File: src/rtl/fact_pkg.sv
// Shared types and defaults for the factorial / permutation unit.
package fact_pkg;

  localparam int unsigned W_DEF  = 9;
  localparam int unsigned RW_DEF = 32;

  typedef enum logic [1:0] {
    S_IDLE = 2'd0,
    S_MUL  = 2'd1,
    S_FIN  = 2'd2
  } state_t;

  typedef enum logic {
    MODE_FACT = 1'b0,
    MODE_PERM = 1'b1
  } mode_t;

endpackage

File: src/rtl/fact_perm_unit_if.sv
// START/BUSY/DONE handshake and operand/result bus of fact_perm_unit.
interface fact_perm_unit_if
  import fact_pkg::*;
#(
  parameter int unsigned W  = W_DEF,
  parameter int unsigned RW = RW_DEF
) ();

  logic          START;
  logic          MODE;
  logic [W-1:0]  N;
  logic [W-1:0]  K;
  logic          ABORT;
  logic          BUSY;
  logic          DONE;
  logic [RW-1:0] RESULT;
  logic          OVF;
  logic [W-1:0]  CNT_OUT;
  logic          FACT_END;

  modport master (
    output START, MODE, N, K, ABORT,
    input  BUSY, DONE, RESULT, OVF, CNT_OUT, FACT_END
  );

  modport slave (
    input  START, MODE, N, K, ABORT,
    output BUSY, DONE, RESULT, OVF, CNT_OUT, FACT_END
  );

endinterface

File: src/rtl/fact_down_cnt.sv
// Loadable down-counter pair: multiplier operand (cnt) and remaining steps.
module fact_down_cnt #(
  parameter int unsigned W = 9
) (
  input  logic         clk,
  input  logic         rst_n,
  input  logic         load,
  input  logic         dec,
  input  logic         clr,
  input  logic [W-1:0] cnt_init,
  input  logic [W-1:0] steps_init,
  output logic [W-1:0] cnt,
  output logic [W-1:0] steps,
  output logic         terminal,
  output logic         zero
);

  always_ff @(posedge clk or negedge rst_n) begin
    if (!rst_n) begin
      cnt   <= '0;
      steps <= '0;
    end else if (clr) begin
      cnt   <= '0;
      steps <= '0;
    end else if (load) begin
      cnt   <= cnt_init;
      steps <= steps_init;
    end else if (dec) begin
      cnt   <= cnt - W'(1);
      steps <= steps - W'(1);
    end
  end

  assign terminal = (steps == W'(1));
  assign zero     = (steps == '0);

endmodule

File: src/rtl/fact_perm_unit.sv
// Computes N! or P(N,K) with one multiply per clock and sticky overflow.
module fact_perm_unit
  import fact_pkg::*;
#(
  parameter int unsigned W  = W_DEF,
  parameter int unsigned RW = RW_DEF
) (
  input  logic           CLK,
  input  logic           RST,
  fact_perm_unit_if.slave bus
);

  state_t          state;
  logic [RW-1:0]   acc;
  logic            ovf;
  logic            busy;
  logic            done;

  logic [W-1:0]    cnt;
  logic [W-1:0]    steps;
  logic            terminal;
  logic            zero;

  logic            start_ok;
  logic            dec;
  logic            clr;
  logic            perm_empty;
  logic [W-1:0]    steps_init;
  logic [W+RW-1:0] prod;

  always_comb begin
    start_ok   = (state == S_IDLE) && bus.START && !bus.ABORT;
    dec        = (state == S_MUL) && !bus.ABORT;
    clr        = (state == S_MUL) && bus.ABORT;
    steps_init = (bus.MODE == MODE_PERM) ? bus.K : bus.N;
    perm_empty = (bus.MODE == MODE_PERM) && (bus.K > bus.N);
    prod       = (W+RW)'(acc) * (W+RW)'(cnt);
  end

  fact_down_cnt #(.W(W)) u_cnt (
    .clk        (CLK),
    .rst_n      (RST),
    .load       (start_ok),
    .dec        (dec),
    .clr        (clr),
    .cnt_init   (bus.N),
    .steps_init (steps_init),
    .cnt        (cnt),
    .steps      (steps),
    .terminal   (terminal),
    .zero       (zero)
  );

  // DONE is registered out of FIN, so it is seen the cycle after FIN.
  always_ff @(posedge CLK or negedge RST) begin
    if (!RST) begin
      state <= S_IDLE;
      acc   <= '0;
      ovf   <= 1'b0;
      busy  <= 1'b0;
      done  <= 1'b0;
    end else begin
      done <= 1'b0;
      unique case (state)
        S_IDLE: begin
          if (start_ok) begin
            ovf <= 1'b0;
            if (perm_empty) begin
              acc   <= '0;
              state <= S_FIN;
            end else if (steps_init == '0) begin
              acc   <= RW'(1);
              state <= S_FIN;
            end else begin
              acc   <= RW'(1);
              busy  <= 1'b1;
              state <= S_MUL;
            end
          end
        end
        S_MUL: begin
          if (bus.ABORT) begin
            acc   <= '0;
            ovf   <= 1'b0;
            busy  <= 1'b0;
            state <= S_IDLE;
          end else begin
            acc <= prod[RW-1:0];
            ovf <= ovf | (|prod[W+RW-1:RW]);
            if (terminal || zero) begin
              busy  <= 1'b0;
              state <= S_FIN;
            end
          end
        end
        S_FIN: begin
          done  <= 1'b1;
          state <= S_IDLE;
        end
        default: state <= S_IDLE;
      endcase
    end
  end

  assign bus.BUSY     = busy;
  assign bus.DONE     = done;
  assign bus.RESULT   = acc;
  assign bus.OVF      = ovf;
  assign bus.CNT_OUT  = cnt;
  assign bus.FACT_END = (state == S_MUL) && terminal;

endmodule

File: src/flat_wrapper.sv
// flat-port wrapper written by rule: the top's interface ports become plain ports
module fact_perm_unit_flat import fact_pkg::*;
#(
  parameter int unsigned W  = W_DEF,
  parameter int unsigned RW = RW_DEF
)
  (CLK, RST, bus_START, bus_MODE, bus_N, bus_K, bus_ABORT, bus_BUSY, bus_DONE, bus_RESULT, bus_OVF, bus_CNT_OUT, bus_FACT_END);
  fact_perm_unit_if #(.W(W), .RW(RW)) bus_i ();
  input  logic CLK;
  input  logic RST;
  input wire logic [$bits(bus_i.START)-1:0] bus_START;
  input wire logic [$bits(bus_i.MODE)-1:0] bus_MODE;
  input wire logic [$bits(bus_i.N)-1:0] bus_N;
  input wire logic [$bits(bus_i.K)-1:0] bus_K;
  input wire logic [$bits(bus_i.ABORT)-1:0] bus_ABORT;
  output wire logic [$bits(bus_i.BUSY)-1:0] bus_BUSY;
  output wire logic [$bits(bus_i.DONE)-1:0] bus_DONE;
  output wire logic [$bits(bus_i.RESULT)-1:0] bus_RESULT;
  output wire logic [$bits(bus_i.OVF)-1:0] bus_OVF;
  output wire logic [$bits(bus_i.CNT_OUT)-1:0] bus_CNT_OUT;
  output wire logic [$bits(bus_i.FACT_END)-1:0] bus_FACT_END;
  assign bus_i.START = bus_START;
  assign bus_i.MODE = bus_MODE;
  assign bus_i.N = bus_N;
  assign bus_i.K = bus_K;
  assign bus_i.ABORT = bus_ABORT;
  assign bus_BUSY = bus_i.BUSY;
  assign bus_DONE = bus_i.DONE;
  assign bus_RESULT = bus_i.RESULT;
  assign bus_OVF = bus_i.OVF;
  assign bus_CNT_OUT = bus_i.CNT_OUT;
  assign bus_FACT_END = bus_i.FACT_END;
  fact_perm_unit #(.W(W), .RW(RW)) u_core (.CLK(CLK), .RST(RST), .bus(bus_i));
endmodule
File: config.mk
export PLATFORM = asap7
export DESIGN_NAME = fact_perm_unit_flat
export DESIGN_NICKNAME = d
export VERILOG_FILES = /design/src/rtl/fact_pkg.sv /design/src/rtl/fact_perm_unit_if.sv /design/src/rtl/fact_down_cnt.sv /design/src/rtl/fact_perm_unit.sv /design/src/flat_wrapper.sv
export SDC_FILE = /design/constraint.sdc
export NUM_CORES = 1
export LEC_CHECK = 0
export BUFFER_PORTS_ARGS = -buffer_cell BUFx2_ASAP7_75t_R
export CAP_MARGIN = 20
export CORE_MARGIN = 3
export CORE_UTILIZATION = 58
export CORNER = TC
export DETAILED_ROUTE_END_ITERATION = 12
export PLACE_DENSITY_LB_ADDON = 0.25
export SLEW_MARGIN = 0
export SYNTH_ARGS = -nofsm -noshare
export SYNTH_HDL_FRONTEND = slang
export SYNTH_HIERARCHICAL = 1
export SYNTH_MINIMUM_KEEP_SIZE = 0
export SYNTH_SLANG_ARGS = --single-unit
File: constraint.sdc
# times in ps, capacitances in fF
create_clock -name CLK -period 707 [get_ports CLK]
set_input_delay 0 -clock CLK [delete_from_list [all_inputs] [get_ports CLK]]
set_output_delay 0 -clock CLK [all_outputs]
set_load 1 [all_outputs]
==> results.yml, run 1 <==
critical_path:
  crit_path_max_incr_delay_ps: 95
  crit_chain: "INVx2, BUFx12f, AND2x4, FAx1, INVx1, FAx1, INVx1, FAx1, INVx1, FAx1, BUFx3, OR3x1, AO221x1, AND2x2, OA211x2, OA21x2, OA21x2, XNOR2x1, OR5x1, OR4x1, OA31x2"
  crit_end_element: "register"
  most_frequent_cell_on_the_critical_path: "FAx1_ASAP7_75t_R"
  nature_of_the_critical_path_startpoint: "register"
  cp_max_fo: 10
  critical_path_required_ps: 770
  criticalPathCategory: "reg2reg"
  worst-endpoint-arrival_ps: 809
  critical_path.slowest_cell: "FAx1_ASAP7_75t_R"
routing:
  wl_microns: 4420
  remaining_drc_errors: 0
  drt-vias-per-instance: 6.81
  routed-via-count: 14400
  number_of_drc_violations_after_detailed_routing_iteration_0: 340
  antenna_left: 0
  drt_pre_antenna_iters: 4
  avgRoutedWirePerCell_microns: 2.09
run_status:
  violations_in_the_final_reports: "hold timing, setup timing"
  outcome: "complete, but fails checks"
clocking:
  cts_root_buffer: "BUFx4_ASAP7_75t_R"
  tritoncts: "done"
  cts_sinks: 55
  clk_pin_slew_worst_paths_ps: 38
  cts.htree.levels: 2
  clock_tree.buffer_depth: 2
  clk_latency_ps: 66
  clock_buffers_created_by_tritoncts: 5
die:
  start_util_pct: 59.5
  number_of_core_rows: 64
  io_pins: 68
  core-area_sq_um: 304
  dieHeight_microns: 23.7
  die-area_sq_um: 560
  die_w_microns: 23.7
grt:
  grt_pass1_vias: 14000
  grt_pass1_wl_microns: 7130
  grtUsageTotal_pct: 9.63
  grt_max_degree: 56
  global_route.overflow_total: 0
sta:
  hold_violations: 3
  worst_hold_slack_ps: -7.55
  fin_skew_ps: 5.79
  setup_total_negative_slack_ps: -158
  final.min_clock_period_ps: 746
  grt_setup_unrepaired: "true"
  postLayoutSetupSlackWorst_ps: -39.5
  maxClockFrequency_mhz: 1340
  setup_viol_count_final: 10
  min_period_over_period_pct: 106
  max_slew.worst_pin.slew_ps: 229
  timing.final.max_slew_violations: 0
  slew_headroom_pct: 28.4
power:
  net-switching-power_mw: 1.11
  cellLeakagePower_nw: 241
  switching_share_pct: 48.8
  pwr-share-clk_pct: 2.4
  power_report.internal_total_mw: 1.16
  finalPower_mw: 2.27
  power_density_nw_per_um2: 10300
  combinationalPowerShare_pct: 90.5
  p_seq_share_pct: 7.0
  worst_vdd_rail_ir_drop_uv: 3870
place:
  place.port_buffers: 67
  dp_hpwl_microns: 3590
  gp_congestion: 0.621
flow_run:
  maxCapViolations: 0
synth:
  synth_area_per_cell_sq_um: 0.111
  ys.warnings.count: 34
  post_synth_inst_count: 1635
  synth_area_sq_um: 181
finish:
  area.growth.synth_to_final_pct: 21.2
  mostFrequentLayoutCell: "INVx1_ASAP7_75t_R"
  antenna_cell_count: 0
  most-common-layout-cells: "INVx1_ASAP7_75t_R (387), AND2x2_ASAP7_75t_R (276), BUFx3_ASAP7_75t_R (228)"
  layout-drive-gt1-share_pct: 48.9
  design.final.nets: 2216
min_path:
  hold_path_class: "in2async"
## worst max-delay path, delay by kind of cell, from the launching register on
family / cells / cell delay [ps]
DFF: 1 / 71
adders and majority gates: 4 / 218
AOI/OAI and AO/OA: 5 / 138
buffers and inverters: 6 / 136
xor gates and xnor gates: 1 / 19
and+or+nand+nor: 5 / 153
## routing by layer
| layer | vias to the layer above | routed length [microns] | global-route usage [%] | part of all wire (%) |
|---|---|---|---|---|
| M5 | 2 | 84 | 1.12 | 1.9 |
| M3 | 1041 | 2370 | 21.3 | 54 |
| M1 | 5177 | - | - | - |
| M6 | 0 | 0 | 0 | 0 |
| M7 | - | 0 | 0 | 0 |
| M2 | 8126 | 1390 | 21.2 | 31 |
| M4 | 90 | 578 | 2.56 | 13 |
## cell type report
class,instances,area (sq um)
Tie cell,55,2.41
Fill cell,1584,84.8
Tap cell,128,3.73
Clock inverter,3,0.598
Clock buffer,5,0.510
Multi-Input combinational cell,1095,138
Inverter,400,17.7
Sequential cell,55,20.8
Timing Repair Buffer,378,35.4
## flip-flops by register name, summed over array words and instances, names as in the netlist
signal and flops:
u_core/bus.RESULT 32, u_core/bus.DONE 1, u_core/u_cnt/steps 9, u_core/bus.OVF 1, u_core/state 2, u_core/u_cnt/cnt 9, u_core/bus.BUSY 1
## path summary, 6_finish.rpt
path	startpoint	endpoint	slack, ps	cells after the start
worst max-delay path	u_core/u_cnt/cnt[8]	u_core/bus.OVF	-39	21
worst min-delay path	RST	u_core/u_cnt/steps[0]	-8	4
worst max register to register	u_core/u_cnt/cnt[8]	u_core/bus.OVF	-39	21
worst min register to register	u_core/bus.RESULT[26]	u_core/bus.RESULT[26]	68	2
max in group asynchronous	RST	u_core/bus.RESULT[6]	650	4
min in group CLK	bus_K[2]	u_core/u_cnt/steps[2]	3	5
## power by group through the flow
stage	logic [mW]	registers, mW	clock network, mW
finish	2.05	0.159	0.0550
global route	2.14	0.161	0.0566
CTS	2.00	0.159	0.0549
detailed placement	1.89	0.162	0
global placement	1.87	0.161	0
floorplan	1.40	0.164	0
## through the flow
stage / instance area [sq um] / setup slack [ps] / instances / util [%]
after detailed placement: 208 / -50.0 / 2021 / 68.3
after global routing: 219 / -60.0 / 2119 / 72.1
after global placement: 208 / -40.0 / 2021 / 68.3
final: 219 / -39.5 / 2119 / 72.1
after CTS: 217 / -26.7 / 2103 / 71.2
after floorplan: 185 / -60.3 / 1688 / -
## timing repair
| item | in CTS | in global routing |
|---|---|---|
| pin swaps | 70 | 54 |
| hold endpoints to repair | 74 | 0 |
| gates cloned | 3 | 0 |
| gates resized for setup | 30 | 30 |
| setup buffers | 46 | 17 |
| hold buffers | 25 | 0 |
| endpoints found under the setup margin | 16 | 19 |
(Power assumes the default switching activity.)
==> inputs of run 2 (changes only) <==
--- a/config.mk
+++ b/config.mk
@@ -8,7 +8,7 @@
 export BUFFER_PORTS_ARGS = -buffer_cell BUFx2_ASAP7_75t_R
 export CAP_MARGIN = 20
 export CORE_MARGIN = 3
-export CORE_UTILIZATION = 58
+export CORE_UTILIZATION = 30
 export CORNER = TC
 export DETAILED_ROUTE_END_ITERATION = 12
 export PLACE_DENSITY_LB_ADDON = 0.25
==> run 2 against run 1 <==
Net effect: critical path depth is the same; routed wire length grew 6.0%; non-clock buffer count grew 11; design area grew 0.64%; largest cell class unchanged; the flow still finishes with violations (hold timing, setup timing); clock-buffer cell count is the same; combinational power is essentially flat.
==> results.yml, run 2 (synthesized netlist as in run 1, its figures left out) <==
run_status:
  outcome: "complete, but fails checks"
  violations_in_the_final_reports: "hold timing, setup timing"
finish:
  most-common-layout-cells: "INVx1_ASAP7_75t_R (389), AND2x2_ASAP7_75t_R (280), BUFx3_ASAP7_75t_R (260)"
  mostFrequentLayoutCell: "INVx1_ASAP7_75t_R"
  final_core_utilization_pct: 37.1
  area.growth.synth_to_final_pct: 22.0
  antenna_cell_count: 0
  flip_flop_count_of_the_largest_register_after_layout: 32
  layout-drive-gt1-share_pct: 48.8
  design.final.nets: 2227
sta:
  postLayoutSetupSlackWorst_ps: -27.6
  setup_viol_count_final: 10
  fin_skew_ps: 5.78
  timing.final.max_slew_violations: 0
  slew_headroom_pct: 25.5
  worst_hold_slack_ps: -3.32
  grt_setup_unrepaired: "true"
  setup_total_negative_slack_ps: -106
  hold_violations: 3
  min_period_over_period_pct: 104
  maxClockFrequency_mhz: 1360
  final.min_clock_period_ps: 735
  max_slew.worst_pin.slew_ps: 239
critical_path:
  nature_of_the_critical_path_startpoint: "register"
  criticalPathCategory: "reg2reg"
  most_frequent_cell_on_the_critical_path: "FAx1_ASAP7_75t_R"
  critical_path.slowest_cell: "FAx1_ASAP7_75t_R"
  crit_path_max_incr_delay_ps: 71
  critPathTopFamily: "adder cells"
  critical_path_buf_inv_count: 6
  worst-endpoint-arrival_ps: 788
  critical_path_required_ps: 760
  cp_max_fo: 14
  crit_end_element: "register"
  crit_chain: "INVx2, BUFx6f, BUFx3, NAND2x1, FAx1, FAx1, INVx1, FAx1, INVx1, FAx1, BUFx3, OAI22x1, AND4x1, NOR2x1, OA21x2, AO221x1, OA21x2, XNOR2x1, OR5x1, OR4x1, OA31x2"
routing:
  drt-vias-per-instance: 6.42
  m4_wirelength_microns: 353
  routed-via-count: 14000
  avgRoutedWirePerCell_microns: 2.15
  detail_route.wirelength.m2_microns: 1830
  wl_microns: 4690
  number_of_drc_violations_after_detailed_routing_iteration_0: 253
  drt_pre_antenna_iters: 4
  m3_wirelength_microns: 2420
  remaining_drc_errors: 0
  antenna_left: 0
grt:
  grt_pass1_vias: 13600
  grt_pass1_wl_microns: 7430
  grt_max_degree: 56
  grtUsageTotal_pct: 6.19
  global_route.overflow_total: 0
die:
  core-area_sq_um: 596
  io_pins: 68
  number_of_core_rows: 90
  die_w_microns: 30.6
  die-area_sq_um: 934
  start_util_pct: 30.4
  dieHeight_microns: 30.6
clocking:
  tritoncts: "done"
  clock_tree.buffer_depth: 2
  cts_sinks: 55
  cts_root_buffer: "BUFx8_ASAP7_75t_R"
  cts.htree.levels: 2
  clk_latency_ps: 58
  clk_pin_slew_worst_paths_ps: 24
  clock_buffers_created_by_tritoncts: 5
place:
  gp_congestion: 0.607
  dp_hpwl_microns: 4050
  place.port_buffers: 67
flow_run:
  maxCapViolations: 0
power:
  power_density_nw_per_um2: 10400
  pwr-share-clk_pct: 3.0
  switching_share_pct: 47.7
  p_seq_share_pct: 7.0
  combinationalPowerShare_pct: 90.0
  cellLeakagePower_nw: 241
  net-switching-power_mw: 1.09
  power_report.internal_total_mw: 1.19
  finalPower_mw: 2.29
  worst_vdd_rail_ir_drop_uv: 2460
min_path:
  hold_path_class: "in2async"
==> run 2: cell count changes in the layout (fill, tap and decap cells not counted), sizes merged <==
cell  delta
BUF     +11
==> run 2: layout make-up <==
type                    count  area [sq um]
clock buffers               5         0.875
clock inverters             3         0.598
fillers                  2984           375
inverters                 400          17.7
multi-input cells        1095           138
flip-flops and latches     55          20.8
well taps                 180          5.25
tie cells                  55          2.41
repair buffers            389          35.5
==> run 2: worst paths after layout <==
check | slack, ps | cells past startpoint | from | end
setup / recovery | -28 | 21 | u_core/u_cnt/cnt[1] | u_core/bus.OVF
hold reg to reg | 70 | 2 | u_core/bus.RESULT[26] | u_core/bus.RESULT[26]
max in group asynchronous | 653 | 3 | RST | u_core/bus.RESULT[22]
setup reg to reg | -28 | 21 | u_core/u_cnt/cnt[1] | u_core/bus.OVF
hold / removal | -3 | 3 | RST | u_core/u_cnt/steps[5]
min in group CLK | 6 | 5 | bus_N[4] | u_core/u_cnt/cnt[4]
==> run 2: stage by stage <==
stage | setup slack (ps) | hold WS [ps] | instance area (sq um) | std cells
2_1_floorplan | -60.3 | -21.2 | 185 | 1688
3_3_place_gp | -62.3 | 35.8 | 213 | 2117
3_5_place_dp | -66.3 | 35.9 | 213 | 2117
4_1_cts | -27.7 | 1.58 | 220 | 2176
5_1_grt | -58.7 | 0.616 | 221 | 2182
6_report | -27.6 | -3.32 | 221 | 2182
==> run 2: repair_timing <==
item                                    CTS  global route
endpoints found under the setup margin   18            19
hold buffers                             17             0
gates resized for setup                  24            11
setup buffers                            34             7
hold endpoints to repair                 53             0
pin swaps                                61            27
gates cloned                              0             0
==> run 2: tightest hold or removal path: cells and delay by family <==
kind / cells / cell delay, ps
buffers and inverters: 3 / 95
==> run 2: metal layers <==
metal	up-vias	global-route usage, %	share of wire [%]
M1	5204	-	-
M2	8062	14.2	39
M3	679	13.2	52
M4	58	1.44	7.5
M5	0	0.894	1.9
M6	0	0	0
M7	-	0	0
==> run 2: power groups by stage <==
stage	Combinational [mW]	Clock [mW]	Sequential, mW
floorplan	1.40	0	0.164
global placement	1.96	0	0.161
detailed placement	1.97	0	0.162
CTS	2.05	0.0714	0.159
global route	2.16	0.0744	0.162
finish	2.06	0.0696	0.159
==> inputs of run 3 (changes only) <==
--- a/config.mk
+++ b/config.mk
@@ -11,6 +11,7 @@
 export CORE_UTILIZATION = 30
 export CORNER = TC
 export DETAILED_ROUTE_END_ITERATION = 12
+export MAX_ROUTING_LAYER = M5
 export PLACE_DENSITY_LB_ADDON = 0.25
 export SLEW_MARGIN = 0
 export SYNTH_ARGS = -nofsm -noshare
==> run 3 against run 2 <==
Net effect: the flow finishes with violations (setup timing); cell count grew 0.78%; design area grew 0.57%; sequential power is essentially flat; die area is the same; combinational power is essentially flat; worst setup slack lost 7.3 ps; clock-buffer cell count is the same; clock power shrank 9.8%; first-iteration DRC count grew 16%; utilization grew 0.21 points; clock skew shrank 0.087 ps; critical path type unchanged; highest routed layer unchanged.
==> results.yml, run 3 (synthesized netlist as in run 1, its figures left out) <==
run_status:
  outcome: "complete, but fails checks"
  violations_in_the_final_reports: "setup timing"
critical_path:
  worst_r2r_startpoint: "u_core/u_cnt/cnt[1]"
  worst-endpoint-arrival_ps: 783
  crit_chain: "INVx2, BUFx6f, BUFx6f, AND2x2, FAx1, INVx1, FAx1, INVx1, FAx1, INVx1, FAx1, BUFx3, XNOR2x2, OR4x1, OA211x2, OA21x2, OAI21x1, OA21x2, AND4x1, AO22x1, OR4x1, OA31x2"
  crit_end_element: "register"
  critPathTopFamily: "compound AO/OA/AOI/OAI gates"
  critical_path.slowest_cell: "DFFASRHQNx1_ASAP7_75t_R"
  crit_path_max_incr_delay_ps: 68
  cp_max_fo: 7
  critical_path_required_ps: 748
  criticalPathCategory: "reg2reg"
  nature_of_the_critical_path_startpoint: "register"
  reg2reg_to: "u_core/bus.OVF"
  most_frequent_cell_on_the_critical_path: "FAx1_ASAP7_75t_R"
  critical_path_buf_inv_count: 7
  rrSetupSlack_ps: -35
  r2r.worst_path.cells: 22
sta:
  hold_violations: 0
  setup_total_negative_slack_ps: -157
  maxClockFrequency_mhz: 1350
  worst_hold_slack_ps: 0.00188
  min_period_over_period_pct: 105
  postLayoutSetupSlackWorst_ps: -34.9
  final.min_clock_period_ps: 742
  timing.final.max_slew_violations: 0
  fin_skew_ps: 5.70
  max_slew.worst_pin.slew_ps: 244
  slew_headroom_pct: 23.6
  grt_setup_unrepaired: "true"
  setup_viol_count_final: 10
die:
  start_util_pct: 30.4
  dieHeight_microns: 30.6
  die-area_sq_um: 934
  core-area_sq_um: 596
  io_pins: 68
  die_w_microns: 30.6
  number_of_core_rows: 90
routing:
  avgRoutedWirePerCell_microns: 2.17
  number_of_drc_violations_after_detailed_routing_iteration_0: 294
  drt-vias-per-instance: 6.45
  antenna_left: 0
  routed-via-count: 14200
  wl_microns: 4760
  remaining_drc_errors: 0
  drt_pre_antenna_iters: 4
power:
  cellLeakagePower_nw: 245
  power_report.internal_total_mw: 1.22
  worst_vdd_rail_ir_drop_uv: 2740
  net-switching-power_mw: 1.10
  switching_share_pct: 47.4
  power_density_nw_per_um2: 10400
  combinationalPowerShare_pct: 90.4
  p_seq_share_pct: 6.9
  pwr-share-clk_pct: 2.7
flow_run:
  maxCapViolations: 0
finish:
  layout-drive-gt1-share_pct: 49.6
  area.growth.synth_to_final_pct: 22.7
  design.final.nets: 2245
  mostFrequentLayoutCell: "INVx1_ASAP7_75t_R"
  most-common-layout-cells: "INVx1_ASAP7_75t_R (390), BUFx3_ASAP7_75t_R (280), AND2x2_ASAP7_75t_R (279)"
  antenna_cell_count: 0
  flip_flop_count_of_the_largest_register_after_layout: 32
  fillers: 3073
clocking:
  cts.htree.levels: 2
  clk_pin_slew_worst_paths_ps: 24
  clk_latency_ps: 57
  clock_buffers_created_by_tritoncts: 5
  clock_tree.buffer_depth: 2
  cts_sinks: 55
  cts_root_buffer: "BUFx8_ASAP7_75t_R"
  tritoncts: "done"
place:
  gp_congestion: 0.651
  dp_hpwl_microns: 4030
  place.port_buffers: 67
grt:
  grt_max_degree: 56
  grtUsageTotal_pct: 8.11
  grt_pass1_vias: 13700
  grt_pass1_wl_microns: 7500
  global_route.overflow_total: 0
min_path:
  hold_path_class: "in2async"
run 3: per-layer routing:
metal / routed length, microns / global-route usage [%] / up-vias / part of all wire (%)
M7: 0 / - / - / 0
M6: 0 / - / 0 / 0
M3: 2430 / 13.3 / 586 / 51
M5: 69 / 0.729 / 0 / 1.4
M2: 1930 / 14.6 / 8293 / 40
M4: 341 / 1.38 / 70 / 7.2
M1: - / - / 5235 / -
run 3: tightest hold or removal path: stages:
cell and delay (ps):
BUFx2_ASAP7_75t_R 13, BUFx2_ASAP7_75t_R 16, BUFx3_ASAP7_75t_R 71
run 3: final cells by class:
cell class	instances	area, sq um	share of cell area [%]
Multi-Input combinational cell	1095	138	62.1
Timing Repair Buffer	406	36.8	16.6
Tie cell	55	2.41	1.08
Tap cell	180	5.25	2.36
Inverter	400	17.7	7.96
Clock inverter	2	0.219	0.0985
Timing Repair inverter	1	0.0583	0.0263
Clock buffer	5	0.875	0.394
Sequential cell	55	20.8	9.39
run 3: worst max-delay path by stage:
| stage | from | to | slack (ps) | cells after the start |
|---|---|---|---|---|
| 2_1_floorplan | u_core/u_cnt/cnt[2] | u_core/bus.OVF | -60 | 22 |
| 6_report | u_core/u_cnt/cnt[1] | u_core/bus.OVF | -35 | 22 |
| 5_1_grt | u_core/u_cnt/cnt[3] | u_core/bus.OVF | -62 | 22 |
| 3_3_place_gp | u_core/u_cnt/cnt[7] | u_core/bus.OVF | -61 | 21 |
| 3_5_place_dp | u_core/u_cnt/cnt[7] | u_core/bus.OVF | -54 | 21 |
| 4_1_cts | u_core/u_cnt/cnt[3] | u_core/bus.OVF | -32 | 20 |
run 3: per-stage QoR:
| step | area, sq um | power [mW] | setup slack [ps] | util [%] | std cells |
|---|---|---|---|---|---|
| 2_1_floorplan | 185 | 1.57 | -60.3 | - | 1688 |
| 3_3_place_gp | 213 | 2.12 | -60.5 | 35.8 | 2124 |
| 3_5_place_dp | 213 | 2.13 | -53.6 | 35.8 | 2124 |
| 4_1_cts | 221 | 2.31 | -31.8 | 37.1 | 2188 |
| 5_1_grt | 222 | 2.43 | -61.7 | 37.3 | 2199 |
| 6_report | 222 | 2.32 | -34.9 | 37.3 | 2199 |
run 3: power by group through the flow:
stage / Sequential (mW) / Clock (mW) / Combinational [mW]
after floorplan: 0.164 / 0 / 1.40
after global placement: 0.161 / 0 / 1.96
after detailed placement: 0.162 / 0 / 1.97
after CTS: 0.159 / 0.0649 / 2.09
after global routing: 0.161 / 0.0683 / 2.20
final: 0.159 / 0.0628 / 2.09
run 3: timing repair:
action | CTS | global route
gates resized for setup | 35 | 11
endpoints found under the setup margin | 17 | 18
endpoints found under the hold margin | 46 | 1
hold buffers | 15 | 1
setup buffers | 42 | 10
pin swaps | 55 | 33
cloned | 1 | 0
